**src/rtl/dm_arbiter_if.sv**
```systemverilog
// Request/response bundle for one data-memory requester.
// The master drives the request side and the slave (arbiter) drives the
// acceptance and read-response side.
interface dm_req_if #(
  parameter int DW = 32,
  parameter int AW = 32
);
  logic          valid;
  logic          ready;
  logic          we;
  logic          lock;
  logic [AW-1:0] addr;
  logic [DW-1:0] wdata;
  logic          rvalid;
  logic [DW-1:0] rdata;
  logic          err;

  modport master (
    output valid, we, lock, addr, wdata,
    input  ready, rvalid, rdata, err
  );

  modport slave (
    input  valid, we, lock, addr, wdata,
    output ready, rvalid, rdata, err
  );
endinterface

```
**src/rtl/dm_arbiter.sv**
```systemverilog
// Two-port round-robin arbiter in front of a single-port data memory with a
// combinational read and a synchronous write. Grants are combinational, read
// data and error flags come back one cycle after the transfer. A requester
// may lock the grant for up to MAX_LOCK consecutive transfers; the transfer
// that completes MAX_LOCK locked transfers forces the lock to release.
module dm_arbiter #(
  parameter int DW       = 32,
  parameter int AW       = 32,
  parameter int DEPTH    = 32,
  parameter int MAX_LOCK = 4
) (
  input  logic          clk,
  input  logic          rst_n,
  dm_req_if.slave       m0,
  dm_req_if.slave       m1,
  output logic [AW-1:0] dm_addr_o,
  output logic [DW-1:0] dm_wd_o,
  output logic          dm_we_o,
  input  logic [DW-1:0] dm_rd_i
);

  localparam int CW = (MAX_LOCK < 2) ? 1 : $clog2(MAX_LOCK);

  typedef enum logic [1:0] {
    ST_IDLE  = 2'd0,
    ST_LOCK0 = 2'd1,
    ST_LOCK1 = 2'd2
  } state_e;

  state_e        state_q, state_d;
  logic          last_q, last_d;        // 1: m1 had the last transfer
  logic [CW-1:0] lock_cnt_q, lock_cnt_d;

  logic          gnt0_s, gnt1_s, xfer_s;
  logic          sel_we_s, sel_lock_s, in_range_s, stay_lock_s;

  logic          rvalid0_q, rvalid0_d, rvalid1_q, rvalid1_d;
  logic          err0_q, err0_d, err1_q, err1_d;
  logic [DW-1:0] rdata0_q, rdata0_d, rdata1_q, rdata1_d;

  // Grant selection: lock owner only, else round-robin on ties; nothing in reset.
  always_comb begin
    gnt0_s = 1'b0;
    gnt1_s = 1'b0;
    if (!rst_n) begin
      gnt0_s = 1'b0;
      gnt1_s = 1'b0;
    end else begin
      case (state_q)
        ST_IDLE: begin
          if (m0.valid && m1.valid) begin
            gnt0_s = last_q;
            gnt1_s = ~last_q;
          end else begin
            gnt0_s = m0.valid;
            gnt1_s = m1.valid;
          end
        end
        ST_LOCK0: gnt0_s = m0.valid;
        ST_LOCK1: gnt1_s = m1.valid;
        default: begin
          gnt0_s = 1'b0;
          gnt1_s = 1'b0;
        end
      endcase
    end
  end

  assign xfer_s     = gnt0_s | gnt1_s;
  assign dm_addr_o  = gnt1_s ? m1.addr  : m0.addr;
  assign dm_wd_o    = gnt1_s ? m1.wdata : m0.wdata;
  assign sel_we_s   = gnt1_s ? m1.we    : m0.we;
  assign sel_lock_s = gnt1_s ? m1.lock  : m0.lock;
  assign in_range_s = (dm_addr_o < AW'(DEPTH));
  assign dm_we_o    = xfer_s & sel_we_s & in_range_s;

  assign m0.ready   = gnt0_s;
  assign m1.ready   = gnt1_s;
  assign m0.rvalid  = rvalid0_q;
  assign m1.rvalid  = rvalid1_q;
  assign m0.rdata   = rdata0_q;
  assign m1.rdata   = rdata1_q;
  assign m0.err     = err0_q;
  assign m1.err     = err1_q;

  // Lock budget: keep the lock only while this transfer leaves budget for another.
  always_comb begin
    stay_lock_s = 1'b0;
    if (state_q == ST_IDLE) begin
      stay_lock_s = (MAX_LOCK > 1) ? 1'b1 : 1'b0;
    end else begin
      stay_lock_s = (lock_cnt_q < CW'(MAX_LOCK - 1));
    end
  end

  // Next state: lock entry/extension/release and round-robin history.
  always_comb begin
    state_d    = state_q;
    last_d     = last_q;
    lock_cnt_d = lock_cnt_q;
    if (xfer_s) begin
      last_d = gnt1_s;
      if (sel_lock_s && stay_lock_s) begin
        state_d    = gnt1_s ? ST_LOCK1 : ST_LOCK0;
        lock_cnt_d = (state_q == ST_IDLE) ? CW'(1) : (lock_cnt_q + CW'(1));
      end else begin
        state_d    = ST_IDLE;
        lock_cnt_d = {CW{1'b0}};
      end
    end else begin
      state_d    = state_q;
      last_d     = last_q;
      lock_cnt_d = lock_cnt_q;
    end
  end

  // Response slot: read data (zero when out of range) and error for the granted port.
  always_comb begin
    rvalid0_d = gnt0_s & ~sel_we_s;
    rvalid1_d = gnt1_s & ~sel_we_s;
    err0_d    = gnt0_s & ~in_range_s;
    err1_d    = gnt1_s & ~in_range_s;
    rdata0_d  = rdata0_q;
    rdata1_d  = rdata1_q;
    if (rvalid0_d) begin
      rdata0_d = in_range_s ? dm_rd_i : {DW{1'b0}};
    end else begin
      rdata0_d = rdata0_q;
    end
    if (rvalid1_d) begin
      rdata1_d = in_range_s ? dm_rd_i : {DW{1'b0}};
    end else begin
      rdata1_d = rdata1_q;
    end
  end

  // State and response registers; reset drops any pending response.
  always_ff @(posedge clk or negedge rst_n) begin
    if (!rst_n) begin
      state_q    <= ST_IDLE;
      last_q     <= 1'b1;
      lock_cnt_q <= {CW{1'b0}};
      rvalid0_q  <= 1'b0;
      rvalid1_q  <= 1'b0;
      err0_q     <= 1'b0;
      err1_q     <= 1'b0;
      rdata0_q   <= {DW{1'b0}};
      rdata1_q   <= {DW{1'b0}};
    end else begin
      state_q    <= state_d;
      last_q     <= last_d;
      lock_cnt_q <= lock_cnt_d;
      rvalid0_q  <= rvalid0_d;
      rvalid1_q  <= rvalid1_d;
      err0_q     <= err0_d;
      err1_q     <= err1_d;
      rdata0_q   <= rdata0_d;
      rdata1_q   <= rdata1_d;
    end
  end

endmodule

```
**src/flat_wrapper.sv**
```systemverilog
// flat-port wrapper written by rule: the top's interface ports become plain ports
module dm_arbiter_flat 
#(
  parameter int DW       = 32,
  parameter int AW       = 32,
  parameter int DEPTH    = 32,
  parameter int MAX_LOCK = 4
)
  (clk, rst_n, dm_addr_o, dm_wd_o, dm_we_o, dm_rd_i, m0_valid, m0_we, m0_lock, m0_addr, m0_wdata, m0_ready, m0_rvalid, m0_rdata, m0_err, m1_valid, m1_we, m1_lock, m1_addr, m1_wdata, m1_ready, m1_rvalid, m1_rdata, m1_err);
  dm_req_if #(.DW(DW), .AW(AW)) m0_i ();
  dm_req_if #(.DW(DW), .AW(AW)) m1_i ();
  input  logic clk;
  input  logic rst_n;
  output logic [AW-1:0] dm_addr_o;
  output logic [DW-1:0] dm_wd_o;
  output logic dm_we_o;
  input  logic [DW-1:0] dm_rd_i;
  input wire logic [$bits(m0_i.valid)-1:0] m0_valid;
  input wire logic [$bits(m0_i.we)-1:0] m0_we;
  input wire logic [$bits(m0_i.lock)-1:0] m0_lock;
  input wire logic [$bits(m0_i.addr)-1:0] m0_addr;
  input wire logic [$bits(m0_i.wdata)-1:0] m0_wdata;
  output wire logic [$bits(m0_i.ready)-1:0] m0_ready;
  output wire logic [$bits(m0_i.rvalid)-1:0] m0_rvalid;
  output wire logic [$bits(m0_i.rdata)-1:0] m0_rdata;
  output wire logic [$bits(m0_i.err)-1:0] m0_err;
  input wire logic [$bits(m1_i.valid)-1:0] m1_valid;
  input wire logic [$bits(m1_i.we)-1:0] m1_we;
  input wire logic [$bits(m1_i.lock)-1:0] m1_lock;
  input wire logic [$bits(m1_i.addr)-1:0] m1_addr;
  input wire logic [$bits(m1_i.wdata)-1:0] m1_wdata;
  output wire logic [$bits(m1_i.ready)-1:0] m1_ready;
  output wire logic [$bits(m1_i.rvalid)-1:0] m1_rvalid;
  output wire logic [$bits(m1_i.rdata)-1:0] m1_rdata;
  output wire logic [$bits(m1_i.err)-1:0] m1_err;
  assign m0_i.valid = m0_valid;
  assign m0_i.we = m0_we;
  assign m0_i.lock = m0_lock;
  assign m0_i.addr = m0_addr;
  assign m0_i.wdata = m0_wdata;
  assign m0_ready = m0_i.ready;
  assign m0_rvalid = m0_i.rvalid;
  assign m0_rdata = m0_i.rdata;
  assign m0_err = m0_i.err;
  assign m1_i.valid = m1_valid;
  assign m1_i.we = m1_we;
  assign m1_i.lock = m1_lock;
  assign m1_i.addr = m1_addr;
  assign m1_i.wdata = m1_wdata;
  assign m1_ready = m1_i.ready;
  assign m1_rvalid = m1_i.rvalid;
  assign m1_rdata = m1_i.rdata;
  assign m1_err = m1_i.err;
  dm_arbiter #(.DW(DW), .AW(AW), .DEPTH(DEPTH), .MAX_LOCK(MAX_LOCK)) u_core (.clk(clk), .rst_n(rst_n), .m0(m0_i), .m1(m1_i), .dm_addr_o(dm_addr_o), .dm_wd_o(dm_wd_o), .dm_we_o(dm_we_o), .dm_rd_i(dm_rd_i));
endmodule
```
**config.mk**
```make
export PLATFORM = ihp-sg13g2
export DESIGN_NAME = dm_arbiter_flat
export DESIGN_NICKNAME = d
export VERILOG_FILES = /design/src/rtl/dm_arbiter_if.sv /design/src/rtl/dm_arbiter.sv /design/src/flat_wrapper.sv
export SDC_FILE = /design/constraint.sdc
export NUM_CORES = 1
export LEC_CHECK = 0
export BUFFER_PORTS_ARGS = -buffer_cell sg13g2_buf_4
export CAP_MARGIN = 5
export CORE_MARGIN = 20
export CORE_UTILIZATION = 45
export DETAILED_ROUTE_END_ITERATION = 8
export PLACE_DENSITY_LB_ADDON = 0.15
export SLEW_MARGIN = 20
export SYNTH_ARGS = -nofsm -noshare
export SYNTH_HDL_FRONTEND = slang
export SYNTH_SLANG_ARGS = --single-unit
export TNS_END_PERCENT = 100
```
**constraint.sdc**
```tcl
create_clock -name clk -period 2.2 [get_ports clk]
set_clock_uncertainty 0.05 [all_clocks]
set_input_delay 0.44 -clock clk [delete_from_list [all_inputs] [get_ports clk]]
set_output_delay 0.44 -clock clk [all_outputs]
set_load 0.02 [all_outputs]
```
==> results of run 1 <==
==> power breakdown <==
group	internal (mW)	total [mW]	switching, mW
sequential	1.87	1.90	0.0296
clock	0.557	0.928	0.371
combinational	0.522	0.954	0.432
total	2.95	3.78	0.832
==> final cells by class <==
cell class                 count  area, um^2  area share
sequential                    73        3580       0.295
multi-input combinational    303        3180       0.263
timing repair buffer         359        4850       0.400
inverter                       7        76.2     0.00629
clock inverter                 7        38.1     0.00315
clock buffer                  17         392      0.0324
==> flip-flops by register name (all words and copies together) (netlist names) <==
signal / flops
u_core.m1.rdata: 32
u_core.state_q: 2
u_core.m1.rvalid: 1
u_core.last_q: 1
u_core.m1.err: 1
u_core.m0.rdata: 32
u_core.lock_cnt_q: 2
u_core.m0.rvalid: 1
u_core.m0.err: 1
==> metrics by stage <==
step                      hold slack [ns]  utilization  total power, mW  cells
after CTS                           0.203        0.756             3.79    762
final                               0.224        0.758             3.78    766
after global placement              0.224        0.729             2.84    738
after detailed placement            0.228        0.729             2.86    738
after floorplan                     0.237            -             2.41    414
after global routing                0.193        0.758             3.91    766
==> metal layers <==
| metal | vias to the layer above | track usage | share of wire |
|---|---|---|---|
| Metal1 | 2175 | - | - |
| Metal2 | 2031 | 0.317 | 0.54 |
| Metal3 | 102 | 0.195 | 0.44 |
| Metal4 | 2 | 0.00193 | 0.019 |
| Metal5 | - | 0 | 0.00034 |
==> synth_stat cells, drive strengths merged <==
| master | count | share of area |
|---|---|---|
| mux2 | 66 | 0.16 |
| a21oi | 3 | 0.0044 |
| nand3 | 2 | 0.0024 |
| inv | 7 | 0.010 |
| nor4 | 12 | 0.018 |
| nand4 | 2 | 0.0029 |
| nand3b | 2 | 0.0034 |
| nor3 | 2 | 0.0024 |
| or3 | 1 | 0.0017 |
| a22oi | 4 | 0.0058 |
| o21ai | 69 | 0.084 |
| nor2b | 2 | 0.0029 |
| nand2b | 2 | 0.0039 |
| and4 | 2 | 0.0039 |
| nand2 | 129 | 0.13 |
| and2 | 2 | 0.0024 |
| nor2 | 3 | 0.0029 |
| buf | 31 | 0.081 |
| dfrbpq | 73 | 0.48 |
==> what timing repair did <==
action,in CTS,in global routing
hold buffers,0,0
setup endpoints to repair,0,8
setup buffers,0,4
gates resized for setup,0,1
==> cells in the final DEF, fill, tap and decap left out <==
cell type  Yosys  routed
buf_1          0      46
or3_1          1       1
o21ai_1       69      69
dfrbpq_1      73      73
nor2b_1        1       1
a21oi_2        1       1
and2_1         2       2
mux2_1        66      66
nor2b_2        1       1
inv_1          4      11
a21oi_1        2       2
nand3_1        2       2
nand4_1        2       2
buf_4         10     303
nand2_1      129     129
buf_8         11      18
a22oi_1        4       4
nor4_1        12      12
buf_2          7       9
and4_1         2       2
nor2_1         3       3
nand2b_2       2       2
nand3b_1       2       2
nor3_1         2       2
inv_8          3       3
==> worst max-delay path, cell delays in order, from the launching register on <==
cell      delay [ns]
dfrbpq_1        0.23
nand3b_1        0.21
a21oi_2         0.17
buf_1           0.14
buf_8           0.09
buf_2           0.14
mux2_1          0.20
buf_4           0.09
==> how the worst max path moves through the flow <==
stage	from	to	slack, ns	depth (start not counted)
2_1_floorplan	m0_addr[14]	dm_we_o	0.49	6
3_3_place_gp	m1_valid	dm_addr_o[1]	0.10	7
3_5_place_dp	m1_valid	dm_addr_o[3]	0.10	7
4_1_cts	u_core.state_q[0]$_DFFE_PN0P_	dm_wd_o[26]	0.01	6
5_1_grt	u_core.state_q[0]$_DFFE_PN0P_	dm_we_o	-0.003	8
6_report	u_core.state_q[0]$_DFFE_PN0P_	dm_addr_o[8]	0.1	7
==> cells by family after synthesis <==
| group | count (synthesis) | synth area share |
|---|---|---|
| AOI/OAI and AO/OA | 76 | 0.0944 |
| buffers and inverters | 38 | 0.0915 |
| DFF | 73 | 0.481 |
| muxes | 66 | 0.161 |
| and+or+nand+nor | 161 | 0.172 |
==> qor.csv, run 1 <==
metric;value;unit
Die Width;169;um
GR Overflow Total;0;
Worst Hold Depth;3;
P&R area growth vs syn;62.8;%
Hold Crit Class;in2reg;
clock tree buffer depth;2;
H-Tree Depth;4;
Setup violations, final;0;
clock buffer count from CTS;17;
share of layout cells above drive strength 1;0.440;
failing checks;fanout limit;
setup TNS;0;ns
number of well taps;0;
Period minus WS final;2.10;ns
reg2reg path depth;9;
Avg Cell Area, Syn;18.0;um^2
DIE HEIGHT;169;um
Pwr per Cell Area;312;nW/um^2
Seq/Total Area, Yosys;0.481;
total die area;28400;um^2
Post-Place Cell Area;11700;um^2
first-pass GRT wire length;38100;um
post-route worst setup slack;0.0965;ns
Synth cell types;25;
period utilization;0.956;
max-fanout violation count;1;
initial DRC count;216;
WL Metal2;14100;um
pre-CTS WS;0.101;ns
Peak VDD IR;8.50;mV
Fill cells;677;
Reg clk slew, reported paths;0.03;ns
r2r startpoint;u_core.state_q[0]$_DFFE_PN0P_;
crit path launch type;flip-flop;
slew margin rel.;0.856;
Worst EP required;1.71;ns
Mapped Cells;414;
# DRC;0;
Synth Cell Area;7440;um^2
Ports;303;
CTS tree;done;
vias in the first global route;4685;
Yosys warning count;1;
CORE AREA;16000;um^2
kind of critical path;reg2out;
R2R Setup Slk;0.51;ns
Total GRT Usage;0.125;
Worst Max-Slew Pin Slew;0.362;ns
Layout Nets;929;
arrival time worst endpoint;1.61;ns
largest net degree at the start of global routing;17;
router iterations before antenna repair;4;
Seq cells post-synth;73;
WL Metal3;11600;um
GPL Wtd Cong;0.681;
initial antenna violation count;0;
Worst Hold End;u_core.m0.rdata[25]$_DFFE_PN0P_;
CTS Root Cell;buf_4;
Final Hold Fails;0;
Final Cell Area;12100;um^2
Pleak;368;nW
DR vias;4310;
Pins Over Slew Limit;0;
FF-to-FF End;u_core.m1.rdata[31]$_DFFE_PN0P_;
# diodes;0;
Initial Util;0.465;
DP HPWL;22700;um
Max Clock Freq;0.475;GHz
Rows;33;
Clock Latency Late Sink;0.33;ns
DR WL Metal4;489;um
TritonCTS sink count;73;
status;complete, but fails checks;
number of vias per cell;5.63;
CP Capture Type;output pin;
crit-path max FO;8;
Max Cap Violations;0;
Post-Syn Nets;582;
PortBufs;302;
hold path start;dm_rd_i[25];
DR WL/cell;34.2;um
drt total wl;26200;um
Antenna Nets Post-Route;0;
Note: power is estimated with default switching activity, not from simulation.
==> run 2: changes to the inputs <==
Settings changed: ABC_AREA set to 1.
==> run 2 against run 1 <==
Net effect: cell count is 13% higher; worst hold slack better by 0.0032 ns; global-route usage shrank 0.22 points; synthesized cell count rose by 20%; combinational power is 11% higher; wire length is 1.8% lower; non-clock buffer count is 15 higher; clock power down 2%; clock-buffer cell count did not move; die area down 0.56%; the run still ends with fanout limit unresolved.
==> qor.csv, run 2 <==
metric;value;unit
Power Internal;2.97;mW
xor/xnor share of the synthesized area;0;
Seq cells post-synth;73;
DP HPWL;22600;um
GR Overflow Total;0;
initial antenna violation count;0;
cell family with most CP delay;simple AND/OR/NAND/NOR gates;
Mapped Cells;495;
Inst Count DP;836;
Compound-Gate Fraction of Synth Area;0.0135;
DIE HEIGHT;168;um
Synth Cell Area;7380;um^2
Critical-path top delay cell;dfrbpq_1;
Antenna Nets Post-Route;0;
CP Capture Type;output pin;
Worst EP required;1.71;ns
initial DRC count;148;
Pleak;344;nW
most frequent cells in the layout;buf_4, nand2_1, nand3_1, dfrbpq_1, buf_1;
crit path buf inv count;4;
Worst Hold Depth;3;
Commonest cells post-synth;nand2_1, dfrbpq_1, nand3_1;
Reg clk slew, reported paths;0.03;ns
Max Clock Freq;0.471;GHz
Period minus WS final;2.12;ns
kind of critical path;reg2out;
crit-path max FO;7;
Pwr per Cell Area;310;nW/um^2
clock buffer count from CTS;17;
Avg Cell Area, Syn;14.9;um^2
slew margin rel.;0.907;
Max Cap Violations;0;
Setup violations, final;0;
Clock Latency Late Sink;0.32;ns
status;complete, but fails checks;
synth top area cells;dfrbpq_1, nand2_1, mux2_1, nand3_1, nand2b_1;
drt total wl;25700;um
# DRC;0;
switching power;0.898;mW
Rows;33;
Layout Nets;1025;
DR WL/cell;29.8;um
Initial Util;0.464;
Worst Max-Slew Pin Slew;0.232;ns
R2R Setup Slk;0.36;ns
Simple-Gate Fraction of Synth Area;0.335;
Total GRT Usage;0.122;
Ports;303;
CP Depth;12;
Fill cells;659;
crit path launch type;flip-flop;
Net Sw Frac;0.232;
largest family of logic cells by synthesized area;simple AND/OR/NAND/NOR gates;
clock tree buffer depth;2;
clock power share;0.235;
P&R area growth vs syn;68.7;%
PortBufs;302;
dominant synthesized flop cell;dfrbpq_1;
reg2reg path depth;16;
largest net degree at the start of global routing;17;
H-Tree Depth;4;
arrival time worst endpoint;1.63;ns
dominant cell type by area after synthesis;dfrbpq_1;
CTS tree;done;
CORE AREA;15900;um^2
DR vias;4521;
Seq/Total Area, Yosys;0.484;
total die area;28300;um^2
share of layout cells above drive strength 1;0.401;
vias in the first global route;4854;
GPL Wtd Cong;0.645;
# diodes;0;
Yosys top cell area share;0.484;
TritonCTS sink count;73;
Hold Crit Class;in2reg;
Comb pwr share;0.275;
total power;3.87;mW
period utilization;0.965;
commonest non-fill, non-tap cell in the layout;buf_4;
Pins Over Slew Limit;0;
CP most frequent cell;nor2_1;
top-count cell post-synth;nand2_1;
max-fanout violation count;1;
router iterations before antenna repair;4;
Peak VDD IR;8.05;mV
RSZ-0062 raised after global routing;yes;
number of vias per cell;5.24;
final std cells w/o fill;862;
Die Width;168;um
number of well taps;0;
failing checks;fanout limit;
CP max stage delay;0.19;ns
CTS Root Cell;buf_4;
Yosys warning count;1;
sequential share of power;0.490;
Synth cell types;19;
Final Hold Fails;0;
hold slack;0.227;ns
first-pass GRT wire length;37700;um
post-synthesis mux area share;0.0934;
Post-Syn Nets;663;
Cell Chain, Critical Path;inv_4 > nand3_1 > nor2_2 > buf_8 > buf_2 > o21ai_1 > nor2_1 > nand2_1 > nor2_1 > nand2_2 > nor4_1 > buf_4;
run 2: path summary, 6_finish.rpt:
| kind | startpoint | to |
|---|---|---|
| min in group asynchronous | rst_n | u_core.m1.rdata[19]$_DFFE_PN0P_ |
| max | u_core.state_q[0]$_DFFE_PN0P_ | dm_we_o |
| max in group asynchronous | rst_n | u_core.m0.rvalid$_DFF_PN0_ |
| min | dm_rd_i[7] | u_core.m1.rdata[7]$_DFFE_PN0P_ |
| min reg2reg | u_core.lock_cnt_q[1]$_DFFE_PN0P_ | u_core.lock_cnt_q[1]$_DFFE_PN0P_ |
| max reg2reg | u_core.state_q[0]$_DFFE_PN0P_ | u_core.m1.rdata[29]$_DFFE_PN0P_ |
run 2: power groups by stage:
stage	Sequential (mW)	Combinational, mW	Clock, mW
2_1_floorplan	1.91	0.491	0
3_3_place_gp	1.91	1.03	0
3_5_place_dp	1.91	1.04	0
4_1_cts	1.89	1.05	0.923
5_1_grt	1.89	1.13	0.976
6_report	1.89	1.06	0.910
run 2: cells by family (layout without fill, tap and decap cells):
kind of cell    Yosys count  in the layout
compound gates           11             11
buf+inv                  61            428
flops                    73             73
mux                      38             38
simple gates            312            312
run 2: cell type report:
cell class	count	area, um^2	share of cell area
timing repair buffer	374	5000	0.401
sequential	73	3580	0.287
multi-input combinational	361	3280	0.263
clock buffer	17	392	0.0315
inverter	30	174	0.0140
clock inverter	7	38.1	0.00306
run 2: metal layers:
metal | GRT usage | vias up | wire [um]
Metal5 | 0 | - | 11
Metal2 | 0.320 | 2078 | 14600
Metal4 | 0.000806 | 2 | 402
Metal1 | - | 2369 | -
Metal3 | 0.185 | 72 | 10700
run 2: stage by stage:
stage               setup WS [ns]  instance area [um^2]  TNS (ns)   util
floorplan                   0.217                  7380         0      -
global route              -0.0664                 12500   -0.0664  0.782
CTS                        0.0154                 12400         0  0.780
global placement           0.0884                 12000         0  0.752
finish                     0.0763                 12500         0  0.782
detailed placement       -0.00267                 12000  -0.00267  0.752
run 2: worst reg2reg max path, stage delays in order (launching register included):
cell      delay [ns]
dfrbpq_1        0.19
inv_4           0.04
nand3_1         0.08
nor2_2          0.12
buf_8           0.11
buf_2           0.11
o21ai_1         0.10
nor2_1          0.07
nand2_1         0.07
nor2_1          0.08
nand2_2         0.06
buf_1           0.07
nor2_2          0.12
buf_8           0.12
buf_1           0.15
nand3_1         0.13
nand2_1         0.06
run 2: timing repair:
item / 4_1_cts / 5_1_grt
hold buffers: 0 / 0
setup buffers: 2 / 0
endpoints found under the setup margin: 1 / 22
resized for setup: 0 / 12
pin swaps: 1 / 1
